`config.mk`:
```
export PLATFORM = asap7
export DESIGN_NAME = fm_axi_reg_master
export DESIGN_NICKNAME = d
export VERILOG_FILES = /design/src/rtl/fm_axi_reg_master.sv
export SDC_FILE = /design/constraint.sdc
export NUM_CORES = 1
export LEC_CHECK = 0
export BUFFER_PORTS_ARGS = -buffer_cell BUFx2_ASAP7_75t_R
export CORE_MARGIN = 2.5
export CORE_UTILIZATION = 42
export CORNER = BC
export CTS_CLUSTER_SIZE = 24
export DETAILED_ROUTE_END_ITERATION = 6
export PLACE_DENSITY = 0.87
export SETUP_SLACK_MARGIN = 10.0
export SLEW_MARGIN = 5
export SYNTH_ARGS = -nofsm -noshare
export SYNTH_HDL_FRONTEND = slang
export SYNTH_SLANG_ARGS = --single-unit
export TNS_END_PERCENT = 1
```
`constraint.sdc`:
```
# times in ps, capacitances in fF
create_clock -name clk_axi -period 172 [get_ports clk_axi]
set_input_delay 8.6 -clock clk_axi [delete_from_list [all_inputs] [get_ports clk_axi]]
set_output_delay 8.6 -clock clk_axi [all_outputs]
set_load 2 [all_outputs]
```
`src/rtl/fm_axi_reg_master.sv`:
```
// ============================================================================
//  Module   : fm_axi_reg_master
//  Purpose  : Single-outstanding 32-bit AXI4 register master (one command at a
//             time, one-beat bursts). Optional abort timer: FM_AXI_REG_MASTER_TIMEOUT_EN
//  Revision : 1.0 - initial release
// ============================================================================
`default_nettype none

module fm_axi_reg_master #(
  parameter int AXI_ADDR_WIDTH = 32,
  parameter int TIMEOUT_CYCLES = 255
) (
  input  logic                      clk_axi,
  input  logic                      reset_axi_n,
  input  logic                      cmd_valid,
  output logic                      cmd_ready,
  input  logic                      cmd_write,
  input  logic [AXI_ADDR_WIDTH-1:0] cmd_addr,
  input  logic [31:0]               cmd_wdata,
  output logic                      rsp_valid,
  output logic [31:0]               rsp_rdata,
  output logic                      rsp_error,
  output logic [AXI_ADDR_WIDTH-1:0] master_readMOSI_address,
  output logic                      master_readMOSI_address_valid,
  output logic                      master_readMOSI_ready_for_data,
  output logic [3:0]                master_readMOSI_address_ID,
  output logic [7:0]                master_readMOSI_burst_length,
  output logic [2:0]                master_readMOSI_burst_size,
  output logic [1:0]                master_readMOSI_burst_type,
  output logic                      master_readMOSI_lock_type,
  output logic [3:0]                master_readMOSI_cache_type,
  output logic [3:0]                master_readMOSI_qos,
  output logic [3:0]                master_readMOSI_region,
  output logic [3:0]                master_readMOSI_address_user,
  output logic [2:0]                master_readMOSI_protection_type,
  input  logic                      master_readMISO_ready_for_address,
  input  logic [31:0]               master_readMISO_data,
  input  logic                      master_readMISO_data_valid,
  input  logic [1:0]                master_readMISO_response,
  output logic [AXI_ADDR_WIDTH-1:0] master_writeMOSI_address,
  output logic                      master_writeMOSI_address_valid,
  output logic [31:0]               master_writeMOSI_data,
  output logic                      master_writeMOSI_data_valid,
  output logic                      master_writeMOSI_ready_for_response,
  output logic [3:0]                master_writeMOSI_address_ID,
  output logic [7:0]                master_writeMOSI_burst_length,
  output logic [2:0]                master_writeMOSI_burst_size,
  output logic [1:0]                master_writeMOSI_burst_type,
  output logic                      master_writeMOSI_lock_type,
  output logic [3:0]                master_writeMOSI_cache_type,
  output logic [3:0]                master_writeMOSI_qos,
  output logic [3:0]                master_writeMOSI_region,
  output logic [3:0]                master_writeMOSI_address_user,
  output logic [2:0]                master_writeMOSI_protection_type,
  output logic [3:0]                master_writeMOSI_write_ID,
  output logic [3:0]                master_writeMOSI_data_user,
  output logic [3:0]                master_writeMOSI_data_write_strobe,
  output logic                      master_writeMOSI_last,
  input  logic                      master_writeMISO_ready_for_address,
  input  logic                      master_writeMISO_ready_for_data,
  input  logic                      master_writeMISO_response_valid,
  input  logic [1:0]                master_writeMISO_response
);

  typedef enum logic [2:0] {
    IDLE   = 3'd0,
    RD_AR  = 3'd1,
    RD_R   = 3'd2,
    WR_AWW = 3'd3,
    WR_B   = 3'd4
  } state_t;

  state_t                    state_q, state_d;
  logic [AXI_ADDR_WIDTH-1:0] addr_q, addr_d;
  logic [31:0]               wdata_q, wdata_d;
  logic                      aw_done_q, aw_done_d;
  logic                      w_done_q, w_done_d;
  logic                      rsp_valid_q, rsp_valid_d;
  logic [31:0]               rsp_rdata_q, rsp_rdata_d;
  logic                      rsp_error_q, rsp_error_d;
  logic                      aw_now, w_now;

  // Only the SLVERR/DECERR bit of each response matters.
  logic unused_bits;
  assign unused_bits = &{1'b0, master_readMISO_response[0],
                         master_writeMISO_response[0], 16'(TIMEOUT_CYCLES)};

`ifdef FM_AXI_REG_MASTER_TIMEOUT_EN
  localparam logic [15:0] TO_LAST = 16'(TIMEOUT_CYCLES - 1);
  logic [15:0] to_cnt_q, to_cnt_d;

  // Count restarts at zero on the first busy cycle after IDLE.
  always_comb begin
    to_cnt_d = (state_q == IDLE) ? 16'd0 : to_cnt_q + 16'd1;
  end

  always_ff @(posedge clk_axi or negedge reset_axi_n) begin
    if (!reset_axi_n) to_cnt_q <= 16'd0;
    else              to_cnt_q <= to_cnt_d;
  end
`endif

  always_comb begin
    state_d     = state_q;
    addr_d      = addr_q;
    wdata_d     = wdata_q;
    aw_done_d   = aw_done_q;
    w_done_d    = w_done_q;
    rsp_valid_d = 1'b0;
    rsp_rdata_d = rsp_rdata_q;
    rsp_error_d = rsp_error_q;
    aw_now      = aw_done_q | master_writeMISO_ready_for_address;
    w_now       = w_done_q  | master_writeMISO_ready_for_data;

    case (state_q)
      IDLE: begin
        aw_done_d = 1'b0;
        w_done_d  = 1'b0;
        if (cmd_valid) begin
          addr_d  = cmd_addr;
          wdata_d = cmd_wdata;
          state_d = cmd_write ? WR_AWW : RD_AR;
        end
      end
      RD_AR: if (master_readMISO_ready_for_address) state_d = RD_R;
      RD_R: begin
        if (master_readMISO_data_valid) begin
          rsp_rdata_d = master_readMISO_data;
          rsp_error_d = master_readMISO_response[1];
          rsp_valid_d = 1'b1;
          state_d     = IDLE;
        end
      end
      WR_AWW: begin
        // AW and W complete independently; both may land in the same cycle.
        aw_done_d = aw_now;
        w_done_d  = w_now;
        if (aw_now && w_now) state_d = WR_B;
      end
      WR_B: begin
        if (master_writeMISO_response_valid) begin
          rsp_rdata_d = 32'd0;
          rsp_error_d = master_writeMISO_response[1];
          rsp_valid_d = 1'b1;
          state_d     = IDLE;
        end
      end
      default: state_d = IDLE;
    endcase

`ifdef FM_AXI_REG_MASTER_TIMEOUT_EN
    if (state_q != IDLE && to_cnt_q == TO_LAST) begin
      rsp_rdata_d = 32'hDEAD_DEAD;
      rsp_error_d = 1'b1;
      rsp_valid_d = 1'b1;
      state_d     = IDLE;
    end
`endif
  end

  always_ff @(posedge clk_axi or negedge reset_axi_n) begin
    if (!reset_axi_n) begin
      state_q     <= IDLE;
      addr_q      <= '0;
      wdata_q     <= 32'd0;
      aw_done_q   <= 1'b0;
      w_done_q    <= 1'b0;
      rsp_valid_q <= 1'b0;
      rsp_rdata_q <= 32'd0;
      rsp_error_q <= 1'b0;
    end else begin
      state_q     <= state_d;
      addr_q      <= addr_d;
      wdata_q     <= wdata_d;
      aw_done_q   <= aw_done_d;
      w_done_q    <= w_done_d;
      rsp_valid_q <= rsp_valid_d;
      rsp_rdata_q <= rsp_rdata_d;
      rsp_error_q <= rsp_error_d;
    end
  end

  assign cmd_ready = (state_q == IDLE);
  assign rsp_valid = rsp_valid_q;
  assign rsp_rdata = rsp_rdata_q;
  assign rsp_error = rsp_error_q;

  assign master_readMOSI_address             = addr_q;
  assign master_readMOSI_address_valid       = (state_q == RD_AR);
  assign master_readMOSI_ready_for_data      = (state_q == RD_R);
  assign master_writeMOSI_address            = addr_q;
  assign master_writeMOSI_data               = wdata_q;
  assign master_writeMOSI_address_valid      = (state_q == WR_AWW) && !aw_done_q;
  assign master_writeMOSI_data_valid         = (state_q == WR_AWW) && !w_done_q;
  assign master_writeMOSI_ready_for_response = (state_q == WR_B);

  // Single-beat, 4-byte, INCR, non-privileged accesses.
  assign master_readMOSI_address_ID       = 4'd0;
  assign master_readMOSI_burst_length     = 8'd0;
  assign master_readMOSI_burst_size       = 3'b010;
  assign master_readMOSI_burst_type       = 2'b01;
  assign master_readMOSI_lock_type        = 1'b0;
  assign master_readMOSI_cache_type       = 4'd0;
  assign master_readMOSI_qos              = 4'd0;
  assign master_readMOSI_region           = 4'd0;
  assign master_readMOSI_address_user     = 4'd0;
  assign master_readMOSI_protection_type  = 3'd0;
  assign master_writeMOSI_address_ID      = 4'd0;
  assign master_writeMOSI_burst_length    = 8'd0;
  assign master_writeMOSI_burst_size      = 3'b010;
  assign master_writeMOSI_burst_type      = 2'b01;
  assign master_writeMOSI_lock_type       = 1'b0;
  assign master_writeMOSI_cache_type      = 4'd0;
  assign master_writeMOSI_qos             = 4'd0;
  assign master_writeMOSI_region          = 4'd0;
  assign master_writeMOSI_address_user    = 4'd0;
  assign master_writeMOSI_protection_type = 3'd0;
  assign master_writeMOSI_write_ID        = 4'd0;
  assign master_writeMOSI_data_user       = 4'd0;
  assign master_writeMOSI_data_write_strobe = 4'hF;
  assign master_writeMOSI_last            = 1'b1;

endmodule

`default_nettype wire

```
* After elaboration in Yosys (flattened, before gate mapping) *
Cells that the tools add are included.

storage, ports and cells
  ROM bits = 0
  bits in latches = 0
  register bits after elaboration = 103
  memory bits (writable) = 0
  memories = 0
  output and inout port bits = 223
  input bits = 109
  logic and storage cells = 48

cells by class
  shifts and indexed selects = 0
  bitwise logic cells = 2
  $lt $le $gt $ge = 0
  divide/modulo/power cells = 0
  reduce and logical (&&, ||, !) cells = 11
  multiply operators = 0
  multiplexer cells = 18
  add/sub/neg operators = 0
  equal/unequal tests = 9

operator list
  kind                                                             count
  32-bit two-way mux                                               2
  32-bit case mux with 2 select lines                              1
  3-bit two-way mux                                                5
  3-bit case mux with 5 select lines                               1
  1-bit case mux with 2 select lines                               4
  3-bit by 2-bit == test with 1-bit output, second input constant  2
  2-bit by 1-bit != test with 1-bit output, second input constant  3
  5-bit AND reduction                                              1
  1-bit two-way mux                                                4
  2-bit != test, second input constant                             2
  2-bit nonzero test                                               2
  3-bit by 1-bit == test with 1-bit output, second input constant  1
  3-bit == test, second input constant                             1
  1-bit logical AND                                                3
  3-bit logical NOT                                                1
  3-bit AND reduction                                              1
  1-bit logical NOT                                                2
  2-bit two-way mux                                                1
  1-bit bitwise OR                                                 2
  2-bit AND reduction                                              1

* Logic depth before layout (Yosys ltp) *
Gate-level depths: netlist of run 1.

  depth in word-level cells = 4
  mapped depth = 8
  depth with buffers taken out = 4

* Least setup slack after synthesis of run 1 *
OpenSTA, ideal clock, no wires.

  path type = flip-flop to flip-flop
  start point = reg state_q[2]
  end point = reg wdata_q[12], in the netlist master_writeMOSI_data[12]
  clock period less this slack = 176.1 ps
  library setup time = 14.6 ps
  required time = 157.4 ps
  data arrival time = 161.4 ps
  setup slack = -4.1 ps
  cell stages (with the launch flop) = 8
  buffers on the path = 4
  path through = DFFASRHQNx1 > BUFx6f > AND3x1 > BUFx6f > AND2x4 > BUFx4f > BUFx4f > AO21x2

between the ends
  cells in the longest elaborated chain, start to end = 2

RTL lines
  item                                  line  text
  from (decl)                           73    state_t state_q, state_d;
  from (signal assigned)                172   state_q <= state_d;
  3-bit logical NOT                     --
  net cmd_ready                         16    output logic cmd_ready,
  2-bit AND reduction (no source line)  --
  to (signal assigned)                  174   wdata_q <= wdata_d;
  to (decl)                             75    logic [31:0] wdata_q, wdata_d;

The timed path passes the listed nets, and every way through them passes these cells.
A chain may end at the register's enable or synchronous reset.

* Worst setup path in the final report of run 1 *
  start point = reg state_q[1]
  end point = out master_writeMOSI_address_valid

between the ends
  cells in the longest elaborated chain, start to end = 2

RTL lines
  item                                      line  text
  3-bit by 2-bit == test with 1-bit output  193   assign master_writeMOSI_address_valid = (state_q == WR_AWW) && !aw_done_q;
  1-bit logical AND                         193
  to (decl)                                 41    output logic master_writeMOSI_address_valid,

No other way between the ends.

==> flow_summary.yaml, run 1 <==
status:
  outcome: "finished with violations"
  violations: "setup timing"
flow_run:
  cap_viol_max_count: 0
grt:
  grtUsageTotal_pct: 9.15
  grt_pass1_vias: 6508
  grt_max_degree: 35
  grt_overflow: 0
  grt_pass1_wl_um: 3870
pwr:
  combinationalPowerShare_pct: 56.3
  power.switching_mw: 2.22
  power_density_nw_per_um2: 44400
  seq_power_share_pct: 33.5
  switching_share_pct: 40.9
  irDropWorstVdd_v: 0.0121
  power_leakage_nw: 55.9
  p_int_mw: 3.21
  clkPwrFrac_pct: 10.2
synthesis:
  synth-adder-area-share_pct: 0
  synth_comb_area_leader: "buffers and inverters"
  ys_warn_count: 1
  syn_inst: 547
  synth_xor_area_share_pct: 0
  ys_seq_area_share_pct: 52.3
  yosysTopAreaCellShare_pct: 52.3
  syn_area_um2: 74.7
  yosys.area_share.simple_pct: 9.37
  syn_area_per_cell_um2: 0.137
  synth-compound-area-share_pct: 15.9
  ys_ff_latch: 103
  synthDistinctLibCells: 26
  synthTopCellsByArea: "DFFASRHQNx1, BUFx2, NOR2x1"
  synth_top_area_cell: "DFFASRHQNx1"
worst_setup_path:
  endpoint_kind: "output port"
  cp.arrival_ps: 185
  slowest_stage: "DFFASRHQNx1"
  worst_setup_path_start_kind: "flip-flop"
  r2r-start: "state_q[1]"
  path_cells: "BUFx3, INVx2, BUFx3, AND3x4, AND2x4, BUFx6f"
  r2r-end: "rsp_rdata[16]"
  required_ps: 163
  max_stage_delay_ps: 46
  crit_path_max_fanout: 4
  path_common_cell: "BUFx3"
  crit_path_start: "state_q[1]"
  critPathKind: "flip-flop to output port"
  rrSetupSlack_ps: -1
  reg2reg_depth: 6
detailed_routing:
  routed_wl_um: 3040
  drt-m2-wl_um: 798
  viasPerCell: 5.91
  vias: 7555
  m3RoutedLength_um: 1510
  drc_errors: 0
  drt_iter0_markers: 189
  routedWlPerCell_um: 2.38
  drtAntennaViolNets: 0
  dr.pass1.iters: 4
  wl_m4_um: 508
clocking:
  htreeDepth: 3
  cts_buffer_depth: 2
  cts-buffers-inserted: 9
  cts_num_sinks: 103
  cts-root-buf: "BUFx4"
  clk_latency_ps: 50
  clk_pin_slew_ps: 24
  cts_tree: "built"
final_layout:
  drive_gt1_share_pct: 58.1
  area_growth_pct: 63.9
  fin_cells: 1279
  fillers: 621
  layout.nets: 1287
  antennaDiodeCount: 0
die:
  die_h_um: 18.3
  design.core.area_um2: 172
  start_util_pct: 43.4
  pin_count: 332
  die_x_um: 18.3
  std_cell_rows: 48
  dieArea_um2: 336
sta:
  fin_crit_sh_pct: 113
  rsz0062_at_grt: "true"
  setup_viol: 12
  slew_headroom_pct: 76.5
  hold_violations: 0
  fmax_mhz: 5150
  layout_min_cycle_time_ps: 194
  drv_slew: 0
  worst_slew_pin_slew_ps: 75.1
  layout_setup_ws_ps: -22.1
  skew_ps: 3.96
placed_design:
  gp_congestion: 0.536
  dpl_worst_slack_ps: 11.4
  port_buffers: 242
  placedCellCount: 951
  hpwl_um: 1890
hold_path:
  whs_path_depth: 5
  min_to: "rsp_valid"
  hold_class: "primary input to flip-flop"
  hp-start: "master_readMISO_data_valid"
## cell type report
cell class	instances	area, µm²	share of cell area (%)
repair buffers	577	44.0	36.0
flip-flops and latches	103	39.0	31.9
multi-input cells	190	21.0	17.2
tie cells	190	8.31	6.79
inverters	107	4.71	3.85
well taps	96	2.80	2.29
clock inverters	6	1.27	1.04
clock buffers	10	1.15	0.941
## sequential cells by signal, summed over array words and instances (netlist names)
signal                   cells
master_readMOSI_address     32
master_writeMOSI_data       32
rsp_rdata                   32
state_q                      3
aw_done_q                    1
rsp_error                    1
rsp_valid                    1
w_done_q                     1
## routing by layer
layer / part of all wire, % / track usage, %
M7: 0 / 0
M6: 0 / 0
M5: 7.5 / 4.66
M4: 17 / 7.01
M3: 50 / 17.8
M2: 26 / 15.7
## cell usage in the layout, fill, tap and decap left out, types with 2 or more instances in the layout
master         n
AND2x4         2
AND3x4         2
AO21x1        16
AO21x2        50
AO22x1         3
AO32x1        32
AOI21x1        3
BUFx12f        5
BUFx2        545
BUFx3         16
BUFx4          9
BUFx6f        11
DFFASRHQNx1  103
INVx1        105
INVx2          2
INVx4          2
NAND2x1        5
NOR2x1        33
NOR2x2        31
OA21x2         3
TIEHIx1      112
TIELOx1       78
## through the flow
step | setup TNS [ps] | power, mW | hold slack [ps] | utilization (%) | cell area [µm²]
detailed placement | 0 | 4.37 | 23.6 | 54.6 | 94.0
CTS | -76.9 | 5.08 | -29.9 | 64.9 | 112
finish | -80.1 | 5.43 | 0.302 | 71.1 | 122
global route | -148 | 5.59 | 0.431 | 71.1 | 122
floorplan | -1.48 | 3.69 | -8.30 | - | 83.2
global placement | 0 | 4.34 | 23.4 | 54.6 | 94.0
## synthesized netlist by cell type, drive strengths merged
library cell  count
AND3              4
BUF             145
AO22              3
TIEHI             1
NAND2             5
AND4              1
OR4               1
AO21             66
AOI22             1
OA211             1
AOI21             3
OAI22             1
AO221             1
TIELO             1
OA21              3
DFFASRHQN       103
INV             107
AO32             32
NOR2             64
AND2              4
## critical path, delay by kind of cell (launching register included)
kind / cells / cell delay [ps]
AND/OR/NAND/NOR: 2 / 38
flip-flops: 1 / 46
buffers and inverters: 4 / 50
## worst max path at each step
| stage | endpoint | slack [ps] | cells after the start |
|---|---|---|---|
| 2_1_floorplan | master_writeMOSI_data[12] | -0.1 | 7 |
| 3_3_place_gp | state_q[1] | 14 | 6 |
| 3_5_place_dp | state_q[1] | 11 | 6 |
| 4_1_cts | master_writeMOSI_address_valid | -22 | 6 |
| 5_1_grt | master_writeMOSI_address_valid | -29 | 6 |
| 6_report | master_writeMOSI_address_valid | -22 | 6 |
## power by group through the flow
stage | Clock (mW) | Combinational, mW | Sequential [mW]
6_report | 0.553 | 3.06 | 1.82
5_1_grt | 0.578 | 3.17 | 1.84
4_1_cts | 0.550 | 2.78 | 1.75
3_5_place_dp | 0 | 2.59 | 1.78
3_3_place_gp | 0 | 2.56 | 1.77
2_1_floorplan | 0 | 1.93 | 1.76
## cells by family after synthesis
family	after synthesis
AO/OA/AOI/OAI	111
flip-flops	103
other	2
buffers and inverters	252
AND/OR/NAND/NOR	79
## repair_timing
item                                   CTS  global route
gates cloned                             1             0
setup buffers                            5             0
setup endpoints to repair               14            91
endpoints found under the hold margin  125           100
hold buffers                           195           111
resized for setup                       16            39
pin swaps                               33            30
No activity file was read; power rests on OpenSTA's default activity.
==> run 2: changes to the inputs <==
CORE_UTILIZATION = 46   (was 42)
PLACE_DENSITY = 0.9   (was 0.87)
SETUP_SLACK_MARGIN = 50.0   (was 10.0)
clock period = 188 ps   (was 172 ps; I/O delays follow)
==> flow_summary.yaml, run 2 (synthesized netlist as in run 1, its figures left out) <==
final_layout:
  fillers: 541
  area_growth_pct: 59.7
  final_common_cell: "BUFx2"
  layout_common_cells: "BUFx2, TIEHIx1, INVx1, DFFASRHQNx1, BUFx3"
  antennaDiodeCount: 0
  layout.nets: 1279
  drive_gt1_share_pct: 55.2
  design_area_um2: 119
clocking:
  cts-root-buf: "BUFx4"
  cts_num_sinks: 103
  htreeDepth: 3
  cts_buffer_depth: 2
  clk_pin_slew_ps: 22
  cts-buffers-inserted: 9
  cts_tree: "built"
  clk_latency_ps: 50
sta:
  worst_slew_pin_slew_ps: 88.8
  fmax_mhz: 5380
  layout_min_cycle_time_ps: 186
  slew_headroom_pct: 72.2
  layout_setup_ws_ps: 2.18
  tns_ps: 0
  skew_ps: 3.32
  setup_viol: 0
  hold_violations: 0
  fin_crit_sh_pct: 98.8
  rsz0062_at_grt: "true"
  drv_slew: 0
detailed_routing:
  routed_wl_um: 3080
  dr.pass1.iters: 4
  drt_iter0_markers: 290
  drtAntennaViolNets: 0
  routedWlPerCell_um: 2.43
  viasPerCell: 6.00
  vias: 7597
  drc_errors: 0
die:
  pin_count: 332
  die_x_um: 17.7
  dieArea_um2: 315
  start_util_pct: 47.4
  design.core.area_um2: 158
  std_cell_rows: 46
  die_h_um: 17.7
grt:
  grtUsageTotal_pct: 9.68
  grt_overflow: 0
  grt_pass1_wl_um: 3850
  grt_pass1_vias: 6513
  grt_max_degree: 35
pwr:
  irDropWorstVdd_v: 0.0100
  power_leakage_nw: 54.1
  power_density_nw_per_um2: 40700
  total_power_mw: 4.85
worst_setup_path:
  path_cells: "BUFx3, BUFx6f, AND3x4, BUFx6f, BUFx6f"
  critPathKind: "flip-flop to output port"
  crit_family: "buffers and inverters"
  crit_buf_inv: 4
  required_ps: 179
  path_common_cell: "BUFx6f"
  endpoint_kind: "output port"
  slowest_stage: "DFFASRHQNx1"
  crit_path_max_fanout: 5
  worst_setup_path_start_kind: "flip-flop"
  max_stage_delay_ps: 46
  cp.arrival_ps: 176
placed_design:
  hpwl_um: 1870
  placed_cell_area_um2: 93.3
  gp_congestion: 0.559
  dpl_worst_slack_ps: 19.5
  port_buffers: 242
flow_run:
  cap_viol_max_count: 0
hold_path:
  hold_class: "primary input to async pin"
status:
  outcome: "finished clean"
==> run 2: worst reg2reg max path, stage by stage (launching register included) <==
cell and delay [ps]:
DFFASRHQNx1 46, BUFx3 18, BUFx3 15, AND3x2 27, AOI21x1 10, BUFx6f 19
AO32x1 39
==> run 2: layout make-up <==
| cell class | instances | area [µm²] | share of cell area [%] |
|---|---|---|---|
| multi-input combinational | 190 | 19.1 | 16.0 |
| tie | 190 | 8.31 | 6.97 |
| inverter | 107 | 4.77 | 4.00 |
| timing repair buffer | 569 | 43.8 | 36.7 |
| clock inverter | 4 | 0.350 | 0.293 |
| tap | 92 | 2.68 | 2.25 |
| sequential | 103 | 39.0 | 32.7 |
| clock buffer | 12 | 1.24 | 1.04 |
==> run 2: path summary, 6_finish.rpt <==
path / start / to / slack, ps / cells past startpoint
min reg2reg: rsp_rdata[20] / rsp_rdata[20] / 47 / 2
min: reset_axi_n / w_done_q / 2 / 4
max in group asynchronous: reset_axi_n / master_writeMOSI_data[17] / 145 / 4
max reg2reg: state_q[1] / rsp_rdata[4] / 9 / 6
max: state_q[0] / master_readMOSI_ready_for_data / 2 / 5
min in group clk_axi: master_writeMISO_response_valid / rsp_error / 2 / 4
==> run 2: stage by stage <==
step	hold slack (ps)	std cells	util, %
6_report	1.73	1267	75.7
5_1_grt	0.165	1267	75.7
4_1_cts	-26.7	1158	69.8
3_5_place_dp	24.5	943	59.2
3_3_place_gp	24.3	943	59.2
2_1_floorplan	-7.50	735	-
==> run 2: repair_timing <==
action | CTS | global route
pin swaps | 1 | 35
endpoints found under the setup margin | 144 | 186
hold endpoints to repair | 127 | 127
setup buffers | 5 | 0
hold buffers | 194 | 109
resized for setup | 15 | 84
==> run 2: report_power, final <==
group | switching [mW] | total, mW | internal, mW
combinational | 1.38 | 2.77 | 1.39
sequential | 0.269 | 1.63 | 1.36
clock | 0.285 | 0.452 | 0.166
total | 1.93 | 4.85 | 2.92
==> run 2: per-layer routing <==
layer	vias to the layer above	wire length (µm)	global-route usage (%)	part of all wire [%]
M1	2637	-	-	-
M2	3810	812	16.2	26
M3	927	1470	18.8	48
M4	223	535	7.42	17
M5	0	265	5.47	8.6
M6	0	0	0	0
M7	-	0	0	0
==> run 3: changes to the inputs <==
GPL_TIMING_DRIVEN = 0   (was not set)
SKIP_LAST_GASP = 1   (was not set)
==> flow_summary.yaml, run 3 (synthesized netlist as in run 1, its figures left out) <==
status:
  outcome: "finished with violations"
  violations: "setup timing"
worst_setup_path:
  path_depth: 8
  crit_family: "buffers and inverters"
  required_ps: 233
  crit_path_max_fanout: 8
  rrSetupSlack_ps: -11
  reg2reg_depth: 8
  endpoint_kind: "flip-flop"
  crit_path_end: "master_readMOSI_address[25]"
  max_stage_delay_ps: 49
  worst_setup_path_start_kind: "flip-flop"
  cp.arrival_ps: 244
  r2r-end: "master_readMOSI_address[25]"
  slowest_stage: "DFFASRHQNx1"
  critPathKind: "flip-flop to flip-flop"
  crit_buf_inv: 4
  r2r-start: "state_q[0]"
  crit_path_start: "state_q[0]"
  path_cells: "BUFx3, AND3x1, BUFx6f, AND2x4, BUFx12f, BUFx12f, NOR2x1, AO21x2"
  path_common_cell: "BUFx12f"
detailed_routing:
  drc_errors: 0
  drt_iter0_markers: 186
  routed_wl_um: 3470
  viasPerCell: 6.05
  dr.pass1.iters: 6
  routedWlPerCell_um: 2.47
  drtAntennaViolNets: 0
  vias: 8513
placed_design:
  hpwl_um: 2020
  dpl_worst_slack_ps: 5.03
  placed_cell_area_um2: 104
  port_buffers: 242
  gp_congestion: 0.563
sta:
  fin_crit_sh_pct: 106
  layout_min_cycle_time_ps: 199
  hold_violations: 0
  layout_setup_ws_ps: -11.3
  slew_headroom_pct: 70.9
  fmax_mhz: 5020
  rsz0062_at_grt: "true"
  skew_ps: 3.70
  worst_slew_pin_slew_ps: 93.0
  setup_viol: 75
  drv_slew: 0
  tns_ps: -385
final_layout:
  area_growth_pct: 75.4
  layout_common_cells: "BUFx2, TIEHIx1, INVx1, DFFASRHQNx1, TIELOx1"
  layout.nets: 1420
  final_common_cell: "BUFx2"
  design_area_um2: 131
  finalCoreUtilization_pct: 83.1
  drive_gt1_share_pct: 59.8
  antennaDiodeCount: 0
die:
  std_cell_rows: 46
  start_util_pct: 47.4
  dieArea_um2: 315
  design.core.area_um2: 158
  die_h_um: 17.7
  pin_count: 332
  die_x_um: 17.7
grt:
  grt_overflow: 0
  grt_pass1_wl_um: 4460
  grt_max_degree: 39
  grtUsageTotal_pct: 11.3
  grt_pass1_vias: 7429
clocking:
  cts-buffers-inserted: 9
  clk_latency_ps: 49
  cts-root-buf: "BUFx4"
  cts_tree: "built"
  clk_pin_slew_ps: 22
  cts_num_sinks: 103
  htreeDepth: 3
  cts_buffer_depth: 2
pwr:
  power_leakage_nw: 64.4
  irDropWorstVdd_v: 0.0113
  power_density_nw_per_um2: 39700
hold_path:
  hold_class: "primary input to flip-flop"
flow_run:
  cap_viol_max_count: 0
## run 3: cell types whose count changed in the layout (fill, tap and decap cells not counted), moves of 2 or more
cell | before | now
BUFx3 | 92 | 13
BUFx12 | 0 | 2
BUFx16f | 0 | 2
BUFx6f | 13 | 9
BUFx2 | 466 | 675
INVx4 | 3 | 1
BUFx12f | 0 | 12
## run 3: area by class of cell
type / instances / area (µm²)
repair buffers: 565 / 42.6
fillers: 475 / 26.7
multi-input cells: 190 / 19.1
clock inverters: 3 / 0.292
clock buffers: 12 / 1.46
well taps: 92 / 2.68
inverters: 107 / 4.72
plain buffers: 145 / 12.8
tie cells: 190 / 8.31
flip-flops and latches: 103 / 39.0
## run 3: timing repair
action,in CTS,in global routing
gates cloned,5,0
endpoints found under the setup margin,152,185
pin swaps,2,0
setup buffers,11,1
hold buffers,221,83
endpoints found under the hold margin,129,83
gates resized for setup,26,1
## run 3: tightest hold or removal path, stage by stage
cell and delay (ps):
BUFx2 11, BUFx2 13, BUFx2 14, NAND2x1 11, AOI21x1 7
## run 3: worst min-delay path by stage
| stage | startpoint | endpoint | slack (ps) | depth (start not counted) |
|---|---|---|---|---|
| 2_1_floorplan | reset_axi_n | aw_done_q | -8 | 0 |
| 3_3_place_gp | cmd_addr[4] | master_readMOSI_address[4] | 24 | 2 |
| 3_5_place_dp | cmd_addr[3] | master_readMOSI_address[3] | 25 | 2 |
| 4_1_cts | cmd_wdata[26] | master_writeMOSI_data[26] | -7 | 4 |
| 5_1_grt | master_writeMISO_ready_for_address | aw_done_q | 0.5 | 5 |
| 6_report | master_writeMISO_ready_for_address | aw_done_q | 2 | 5 |
## run 3: metal layers
metal | part of all wire [%] | vias to the layer above | global-route usage (%) | wire (µm)
M7 | 0 | - | 0 | 0
M5 | 8.5 | 2 | 4.97 | 295
M6 | 0 | 0 | 0 | 0
M1 | - | 2918 | - | -
M3 | 49 | 1103 | 23.6 | 1690
M4 | 18 | 252 | 7.50 | 629
M2 | 25 | 4238 | 19.2 | 858
## run 3: report_power, final
part	total, mW	leakage (nW)	internal, mW	switching, mW
registers	1.63	11.7	1.36	0.266
logic	3.08	51.3	1.59	1.49
clock network	0.491	1.41	0.206	0.285
## run 3: through the flow
step / hold slack, ps / cells / total power, mW
after floorplan: -7.50 / 735 / 3.38
after global placement: 24.3 / 1069 / 4.23
after detailed placement: 24.6 / 1071 / 4.26
after CTS: -6.50 / 1323 / 5.00
after global routing: 0.508 / 1407 / 5.34
final: 1.63 / 1407 / 5.20
